<file path="config.mk">
export PLATFORM = ihp-sg13g2
export DESIGN_NAME = fifo_rd_stream
export DESIGN_NICKNAME = d
export VERILOG_FILES = /design/src/rtl/fifo_rd_pkg.sv /design/src/rtl/rd_skid_buf.sv /design/src/rtl/fifo_rd_stream.sv
export SDC_FILE = /design/constraint.sdc
export NUM_CORES = 1
export LEC_CHECK = 0
export BUFFER_PORTS_ARGS = -buffer_cell sg13g2_buf_1
export CORE_ASPECT_RATIO = 0.9
export CORE_UTILIZATION = 58
export DETAILED_ROUTE_END_ITERATION = 7
export GPL_ROUTABILITY_DRIVEN = 1
export GPL_TIMING_DRIVEN = 0
export PLACE_DENSITY = 0.86
export SLEW_MARGIN = 25
export SYNTH_ARGS = -nofsm -noshare
export SYNTH_HDL_FRONTEND = slang
export SYNTH_SLANG_ARGS = --single-unit
</file>
<file path="constraint.sdc">
create_clock -name r_clk -period 2.05 [get_ports r_clk]
set_input_delay 0.205 -clock r_clk [delete_from_list [all_inputs] [get_ports r_clk]]
set_output_delay 0.205 -clock r_clk [all_outputs]
set_load 0.02 [all_outputs]
</file>
<file path="src/rtl/fifo_rd_pkg.sv">
// rtl/fifo_rd_pkg.sv - shared constants and helpers for the FIFO read-side streamer
package fifo_rd_pkg;

  localparam int BUF_DEPTH = 2;
  localparam int BUF_CNT_W = 2;

  // Packet beat counter width; a 1-word packet still needs a 1-bit vector.
  function automatic int beat_width(input int pkt_len);
    return (pkt_len > 1) ? $clog2(pkt_len) : 1;
  endfunction

endpackage

</file>
<file path="src/rtl/rd_skid_buf.sv">
// rtl/rd_skid_buf.sv - 2-entry register buffer absorbing the FIFO RAM read latency
module rd_skid_buf
  import fifo_rd_pkg::*;
#(
  parameter int DATA_WIDTH = 8
) (
  input  logic                  r_clk,
  input  logic                  r_rst_n,
  input  logic                  wr_en,
  input  logic [DATA_WIDTH-1:0] wr_data,
  input  logic                  rd_en,
  output logic [DATA_WIDTH-1:0] head,
  output logic [BUF_CNT_W-1:0]  cnt
);

  logic [DATA_WIDTH-1:0] slot0;
  logic [DATA_WIDTH-1:0] slot1;

  // slot0 is always the head; a read shifts slot1 forward.
  always_ff @(posedge r_clk or negedge r_rst_n) begin
    if (!r_rst_n) begin
      slot0 <= '0;
      slot1 <= '0;
      cnt   <= '0;
    end else begin
      case ({wr_en, rd_en})
        2'b10: begin
          if (cnt != BUF_CNT_W'(BUF_DEPTH)) begin
            if (cnt == '0) slot0 <= wr_data;
            else           slot1 <= wr_data;
            cnt <= cnt + BUF_CNT_W'(1);
          end
        end
        2'b01: begin
          slot0 <= slot1;
          cnt   <= cnt - BUF_CNT_W'(1);
        end
        2'b11: begin
          if (cnt == BUF_CNT_W'(1)) begin
            slot0 <= wr_data;
          end else begin
            slot0 <= slot1;
            slot1 <= wr_data;
          end
        end
        default: ;
      endcase
    end
  end

  assign head = slot0;

endmodule

</file>
<file path="src/rtl/fifo_rd_stream.sv">
// rtl/fifo_rd_stream.sv - drains the async FIFO read port onto a framed valid/ready stream
module fifo_rd_stream
  import fifo_rd_pkg::*;
#(
  parameter int DATA_WIDTH = 8,
  parameter int PKT_LEN    = 4,
  parameter int CNT_WIDTH  = 16
) (
  input  logic                  r_clk,
  input  logic                  r_rst_n,
  input  logic                  en,
  input  logic                  r_empty,
  input  logic [DATA_WIDTH-1:0] r_data,
  output logic                  pop,
  output logic                  m_valid,
  output logic [DATA_WIDTH-1:0] m_data,
  output logic                  m_last,
  input  logic                  m_ready,
  output logic [CNT_WIDTH-1:0]  rd_count
);

  localparam int BEAT_W = beat_width(PKT_LEN);

  logic                 inflight;
  logic                 take;
  logic [BUF_CNT_W-1:0] cnt;
  logic [BUF_CNT_W:0]   credit;

  assign m_valid = (cnt != '0);
  assign take    = m_valid && m_ready;

  // Words already owed to the buffer after this cycle; take implies cnt >= 1, so no underflow.
  assign credit = {1'b0, cnt} + {{BUF_CNT_W{1'b0}}, inflight} - {{BUF_CNT_W{1'b0}}, take};
  assign pop    = r_rst_n && en && !r_empty && (credit < (BUF_CNT_W+1)'(BUF_DEPTH));

  always_ff @(posedge r_clk or negedge r_rst_n) begin
    if (!r_rst_n) begin
      inflight <= 1'b0;
      rd_count <= '0;
    end else begin
      inflight <= pop;
      if (pop) rd_count <= rd_count + CNT_WIDTH'(1);
    end
  end

  rd_skid_buf #(
    .DATA_WIDTH(DATA_WIDTH)
  ) u_buf (
    .r_clk  (r_clk),
    .r_rst_n(r_rst_n),
    .wr_en  (inflight),
    .wr_data(r_data),
    .rd_en  (take),
    .head   (m_data),
    .cnt    (cnt)
  );

  generate
    if (PKT_LEN == 1) begin : g_single
      assign m_last = 1'b1;
    end else begin : g_multi
      logic [BEAT_W-1:0] beat;

      always_ff @(posedge r_clk or negedge r_rst_n) begin
        if (!r_rst_n) begin
          beat <= '0;
        end else if (take) begin
          beat <= (beat == BEAT_W'(PKT_LEN-1)) ? '0 : beat + BEAT_W'(1);
        end
      end

      assign m_last = (beat == BEAT_W'(PKT_LEN-1));
    end
  endgenerate

endmodule

</file>
==> metrics.txt, run 1 <==
fraction of layout cells with a size suffix above 1=10.6%; CP endpoint kind=flip-flop; post-synth top area share=58.2%; Worst-Margin Slew=236 ps; total gr overflow=0; mapped cell area=3110 um2; Layout Area Growth over Synthesis=16.6%; # fillers=239; CP Launch Point=r_rst_n; syn_nets=167; Bufs on Longest Clock Path=2; unrepaired setup endpoints after global routing=false; routability congestion estimate=0.495; crit-path max cell delay=240 ps; First-pass DRT Iterations=4; worst skew pair latency=220 ps; Seq/Total Area, Yosys=58.2%; slowest CP cell=buf_1; # DRC=0; clock sinks=37; leading cell types in the layout, fill and taps excluded=51 x buf_1, 37 x dfrbpq_1, 17 x xnor2_1, 14 x inv_1, 13 x nand4_1; Mapped Cells=154; Core ar.=5230 um2; count of final setup violators=0; die area=11700 um2; drt initial violations=131; Hold Vio Cnt, Final=0; die width=112 um; sequential cell area=1810 um2; leakage power=121 nW; initial antenna violation count=0; average size of a mapped cell=20.2 um2; worst setup path end=rd_count[14]$_DFFE_PN0P_; max-fanout violation count=0; maximum number of pins on one net before global-route repair=9; Port Buffers=39; Worst Path Required=2150 ps; CTS tree=built; number of hold buffers added after cts=0; CTS HTree Levels=3; pwr dens=505 nW/um2; setup TNS=0 ps; yosys warns=1; first-pass GRT wire length=9.07 mm; Final HPWL DP=4.35 mm; TritonCTS Buffers=9; fin crit period=1580 ps; r2r setup slk=730 ps; chip height=105 um; final worst slack=469 ps; Netlist cell types=28; period utilization=77.1%; headroom to the max-slew limit=90.6%; Max Cap Viol=0; root buffer cell=buf_4; leading area contributor after synthesis=dfrbpq_1; Max FO, Critical Path=8; CP bufs+invs=6; DR WL/cell=25.9 um; Synth area leaders=dfrbpq_1 58%, xnor2_1 7.9%, mux2_1 5.2%; nets=229; Core Rows=18; Routed WL=5.62 mm; post-cts sizing count=0; r2r startpoint=inflight$_DFF_PN0_; CP Launch Type=input pin; Starting Density=59.6%; vias in the first global route=1452; delay-heaviest family, CP=buffers and inverters; synthesis-stage register bit count=37; Via density=6.24; most common cell after layout, fill and taps aside=buf_1; via count=1354; clock slew at reported path FFs=40 ps; Worst Skew=3.72 ps; WP depth=10; CP arrival=1680 ps; critical path, cell by cell=buf_1 > buf_1 > buf_1 > buf_1 > nand3b_1 > a21oi_2 > buf_2 > buf_1 > nand4_1 > xnor2_1; Place WS=223 ps; GRT Total Usage=7.14%; I/O pin cnt=40; n_taps=0; DRT antenna net count=0; RR Endpoint=rd_count[14]$_DFFE_PN0P_; HP Class=input pin to flip-flop; Max Freq=632 MHz; multi-input logic area=1130 um2; status=finished, final reports clean; worst vdd ir=4.04 mV; Slew Viols, Final=0; WS Path Type=input pin to flip-flop; setup repair bufs after CTS=0; antenna diode count=0; CP most frequent cell=buf_1; R2R depth=8
-- report_power, final --
part	total, mW	internal (mW)	switching, mW
combinational	0.265	0.116	0.149
clock	0.322	0.165	0.157
sequential	1.25	1.17	0.0758
-- routing by layer --
layer	routed length (um)	vias to the layer above	track usage [%]	part of all wire (%)
Metal1	-	691	-	-
Metal2	3020	620	18.9	54
Metal3	2370	43	10.7	42
Metal4	228	0	0	4.1
Metal5	0	-	0	0
-- through the flow --
stage	hold slack, ps	power, mW	instances	instance area (um2)	util (%)
after CTS	162	1.85	217	3630	69.5
after floorplan	259	1.41	154	3110	-
final	173	1.83	217	3630	69.5
after detailed placement	278	1.52	205	3480	66.7
after global placement	269	1.50	193	3400	65.0
after global routing	157	1.91	217	3630	69.5
-- logic make-up (layout without fill, tap and decap cells) --
family	count (synthesis)	in the layout	share of synthesized area, %
AO/OA/AOI/OAI	23	23	7.33
XOR/XNOR	18	18	8.39
buffers and inverters	20	83	5.54
flip-flops	37	37	58.2
multiplexers	9	9	5.25
AND/OR/NAND/NOR	47	47	15.3
-- how the worst min path moves through the flow --
stage / from / endpoint / slack [ps] / cells after the start
3_3_place_gp: g_multi.beat[1]$_DFFE_PN0P_ / g_multi.beat[1]$_DFFE_PN0P_ / 270 / 1
4_1_cts: r_data[5] / u_buf.head[5]$_DFFE_PN0P_ / 160 / 3
6_report: r_data[5] / u_buf.head[5]$_DFFE_PN0P_ / 170 / 3
3_5_place_dp: rd_count[15]$_DFFE_PN0P_ / rd_count[15]$_DFFE_PN0P_ / 280 / 1
2_1_floorplan: g_multi.beat[1]$_DFFE_PN0P_ / g_multi.beat[1]$_DFFE_PN0P_ / 260 / 1
5_1_grt: r_data[5] / u_buf.head[5]$_DFFE_PN0P_ / 160 / 3
-- state kept, by name, indices dropped and copies added, names as in the netlist --
register and cells:
g_multi.beat 2, inflight 1, u_buf.cnt 2, u_buf.head 8
rd_count 16, u_buf.slot1 8
-- tightest hold or removal path, stage by stage --
cell     delay [ps]
buf_1            60
inv_1            30
o21ai_1          60
-- cell usage after synthesis (all sizes together) --
cell type / n
o21ai: 8
nand3: 6
nand4: 13
nand2: 2
nand2b: 4
nor2b: 3
a21oi: 7
nand3b: 1
inv: 11
and2: 6
nor2: 4
or2: 2
nor3: 1
xnor2: 17
buf: 9
dfrbpq: 37
xor2: 1
mux2: 9
a22oi: 8
and3: 3
and4: 2
-- final cells by class --
class / count / area share, %
plain buffers: 9 / 3.10
clock buffers: 9 / 3.60
clock inverters: 3 / 0.450
inverters: 11 / 1.65
multi-input cells: 97 / 31.1
flip-flops and latches: 37 / 49.9
repair buffers: 51 / 10.2
No activity file was read; power rests on OpenSTA's default activity.
==> run 2: changes to the inputs <==
--- a/config.mk
+++ b/config.mk
@@ -5,13 +5,14 @@
 export SDC_FILE = /design/constraint.sdc
 export NUM_CORES = 1
 export LEC_CHECK = 0
+export ABC_AREA = 1
 export BUFFER_PORTS_ARGS = -buffer_cell sg13g2_buf_1
 export CORE_ASPECT_RATIO = 0.9
-export CORE_UTILIZATION = 58
+export CORE_UTILIZATION = 53
 export DETAILED_ROUTE_END_ITERATION = 7
 export GPL_ROUTABILITY_DRIVEN = 1
 export GPL_TIMING_DRIVEN = 0
-export PLACE_DENSITY = 0.86
+export PLACE_DENSITY = 0.8
 export SLEW_MARGIN = 25
 export SYNTH_ARGS = -nofsm -noshare
 export SYNTH_HDL_FRONTEND = slang
==> constraint.sdc (replaced) <==
create_clock -name r_clk -period 1.65 [get_ports r_clk]
set_input_delay 0.165 -clock r_clk [delete_from_list [all_inputs] [get_ports r_clk]]
set_output_delay 0.165 -clock r_clk [all_outputs]
set_load 0.02 [all_outputs]
==> metrics.txt, run 2 <==
status=finished, final reports clean; count of final setup violators=0; antenna diode count=0; pwr dens=816 nW/um2; # fillers=266; nets=230; post-synth top area share=60.4%; Final Cell Area=3500 um2; CP Launch Type=input pin; number of hold buffers added after cts=0; Max Freq=670 MHz; routability congestion estimate=0.505; syn_nets=171; vias in the first global route=1314; die area=12200 um2; Synth area leaders=dfrbpq_1 60%, xnor2_1 5.8%, mux2_1 4.8%; Worst Skew=4.14 ps; CP arrival=1600 ps; average size of a mapped cell=19.0 um2; Routed WL=5.12 mm; Pint=2.11 mW; Max FO, Critical Path=8; area fraction in compound gates after synthesis=6.58%; Core ar.=5360 um2; n_taps=0; CP endpoint kind=flip-flop; clock slew at reported path FFs=40 ps; Reg power frac=62.6%; fin crit period=1490 ps; leading area contributor after synthesis=dfrbpq_1; synthesis-stage register bit count=37; total gr overflow=0; drt initial violations=55; Hold Vio Cnt, Final=0; sequential cell area=1810 um2; critical path, cell by cell=buf_1 > buf_1 > buf_2 > nand3b_1 > nor2_2 > nand2_2 > nor3_2 > nand3_1 > nor3_2 > nand3_1 > xnor2_1; HP Class=input pin to flip-flop; max FFs per register=16; WS Path Type=input pin to flip-flop; Slew Viols, Final=0; slowest CP cell=nor3_2; overall power=2.85 mW; initial antenna violation count=0; CP bufs+invs=3; fraction of layout cells with a size suffix above 1=9.63%; switching share of power=26.0%; combinational fraction of design power=23.2%; GRT Total Usage=6.35%; clock sinks=37; Final HPWL DP=3.97 mm; maximum number of pins on one net before global-route repair=9; crit-path max cell delay=210 ps; die width=114 um; via count=1258; CTS HTree Levels=3; Clock power frac=14.3%; Max Cap Viol=0; DRT antenna net count=0; yosys warns=1; XOR/XNOR share of the synthesized area=7.74%; largest family of logic cells by synthesized area=simple AND/OR/NAND/NOR gates; Reg with most FFs=rd_count; worst skew pair latency=220 ps; Starting Density=56.0%; CTS tree=built; period utilization=90.4%; area post-placement=3340 um2; Worst-Margin Slew=239 ps; Seq/Total Area, Yosys=60.4%; delay-heaviest family, CP=simple AND/OR/NAND/NOR gates; Worst Path Required=1750 ps; Top FF cell, synth=dfrbpq_1; Layout Area Growth over Synthesis=16.6%; mapped cell area=3000 um2; Port Buffers=39; worst vdd ir=3.12 mV; max-fanout violation count=0; Netlist cell types=21; root buffer cell=buf_4; chip height=106 um; # DRC=0; I/O pin cnt=40; simple-gate area share of the yosys netlist=15.5%; Bufs on Longest Clock Path=2; TritonCTS Buffers=9; Via density=5.77; Core Rows=18; leakage power=133 nW; first-pass GRT wire length=8.20 mm; Psw=0.743 mW; count leader, synth=dfrbpq_1; multi-input logic area=1040 um2; mux cell area share after synthesis=4.84%; DR WL/cell=23.5 um; Mapped Cells=158; most common cell after layout, fill and taps aside=buf_1; headroom to the max-slew limit=90.5%; Post-synth top cells=37 x dfrbpq_1, 22 x inv_1, 18 x nand2_1, 12 x xnor2_1; First-pass DRT Iterations=4; leading cell types in the layout, fill and taps excluded=49 x buf_1, 37 x dfrbpq_1, 25 x inv_1, 18 x nand2_1, 12 x xnor2_1
## run 2: changes by cell type in the layout (fill, tap and decap cells not counted), sizes merged, moves of 4 or more
cell	delta
nand2b	-4
and2	-6
xnor2	-5
nand3	+4
nand2	+19
o21ai	-6
buf	-10
inv	+13
nor3	+6
nand4	-11
nor2	+7
## run 2: tightest hold or removal path, cell delays in order
cell and delay (ps):
buf_1 60, nand3_1 40, nand2_1 50
## run 2: logic make-up after synthesis
group / after synthesis
DFF: 37
buffers and inverters: 26
AOI/OAI and AO/OA: 19
and+or+nand+nor: 52
xor gates and xnor gates: 16
muxes: 8
## run 2: power by group through the flow
stage / sequential [mW] / combinational, mW / clock [mW]
after floorplan: 1.88 / 0.340 / 0
after global placement: 1.79 / 0.626 / 0
after detailed placement: 1.80 / 0.665 / 0
after CTS: 1.79 / 0.670 / 0.417
after global routing: 1.82 / 0.735 / 0.455
final: 1.79 / 0.661 / 0.407
## run 2: worst paths after layout
kind,cells past startpoint,from,slack [ps],end
setup / recovery,11,r_rst_n,160,rd_count[15]$_DFFE_PN0P_
hold / removal,3,r_data[0],130,u_buf.head[0]$_DFFE_PN0P_
setup reg to reg,9,u_buf.cnt[0]$_DFFE_PN0P_,270,rd_count[15]$_DFFE_PN0P_
hold reg to reg,1,rd_count[15]$_DFFE_PN0P_,280,rd_count[15]$_DFFE_PN0P_
max in group asynchronous,4,r_rst_n,860,u_buf.head[7]$_DFFE_PN0P_
min in group asynchronous,2,r_rst_n,260,rd_count[5]$_DFFE_PN0P_
## run 2: final cells by class
type	instances	area share [%]
flip-flops and latches	37	51.8
multi-input cells	95	29.7
repair buffers	48	10.0
inverters	24	3.84
clock buffers	9	3.73
clock inverters	3	0.467
plain buffers	2	0.415
## run 2: what timing repair did
action	4_1_cts	5_1_grt
resized for setup	0	1
endpoints found under the setup margin	0	4
setup buffers	0	1
hold endpoints to repair	0	0
## run 2: routing by layer
metal   wire (um)  GRT usage, %
Metal2       2690          16.7
Metal3       2300          9.53
Metal4        136             0
Metal5          0             0
## run 2: metrics by stage
step / util, % / hold WS (ps) / setup TNS (ps) / setup WS [ps] / instances
global placement: 61.3 / 269 / -4000 / -562 / 197
finish: 65.3 / 131 / 0 / 158 / 218
CTS: 65.1 / 129 / 0 / 80.7 / 217
floorplan: - / 260 / 0 / 391 / 158
detailed placement: 62.4 / 270 / -492 / -153 / 205
global route: 65.3 / 127 / -5.40 / -5.40 / 218
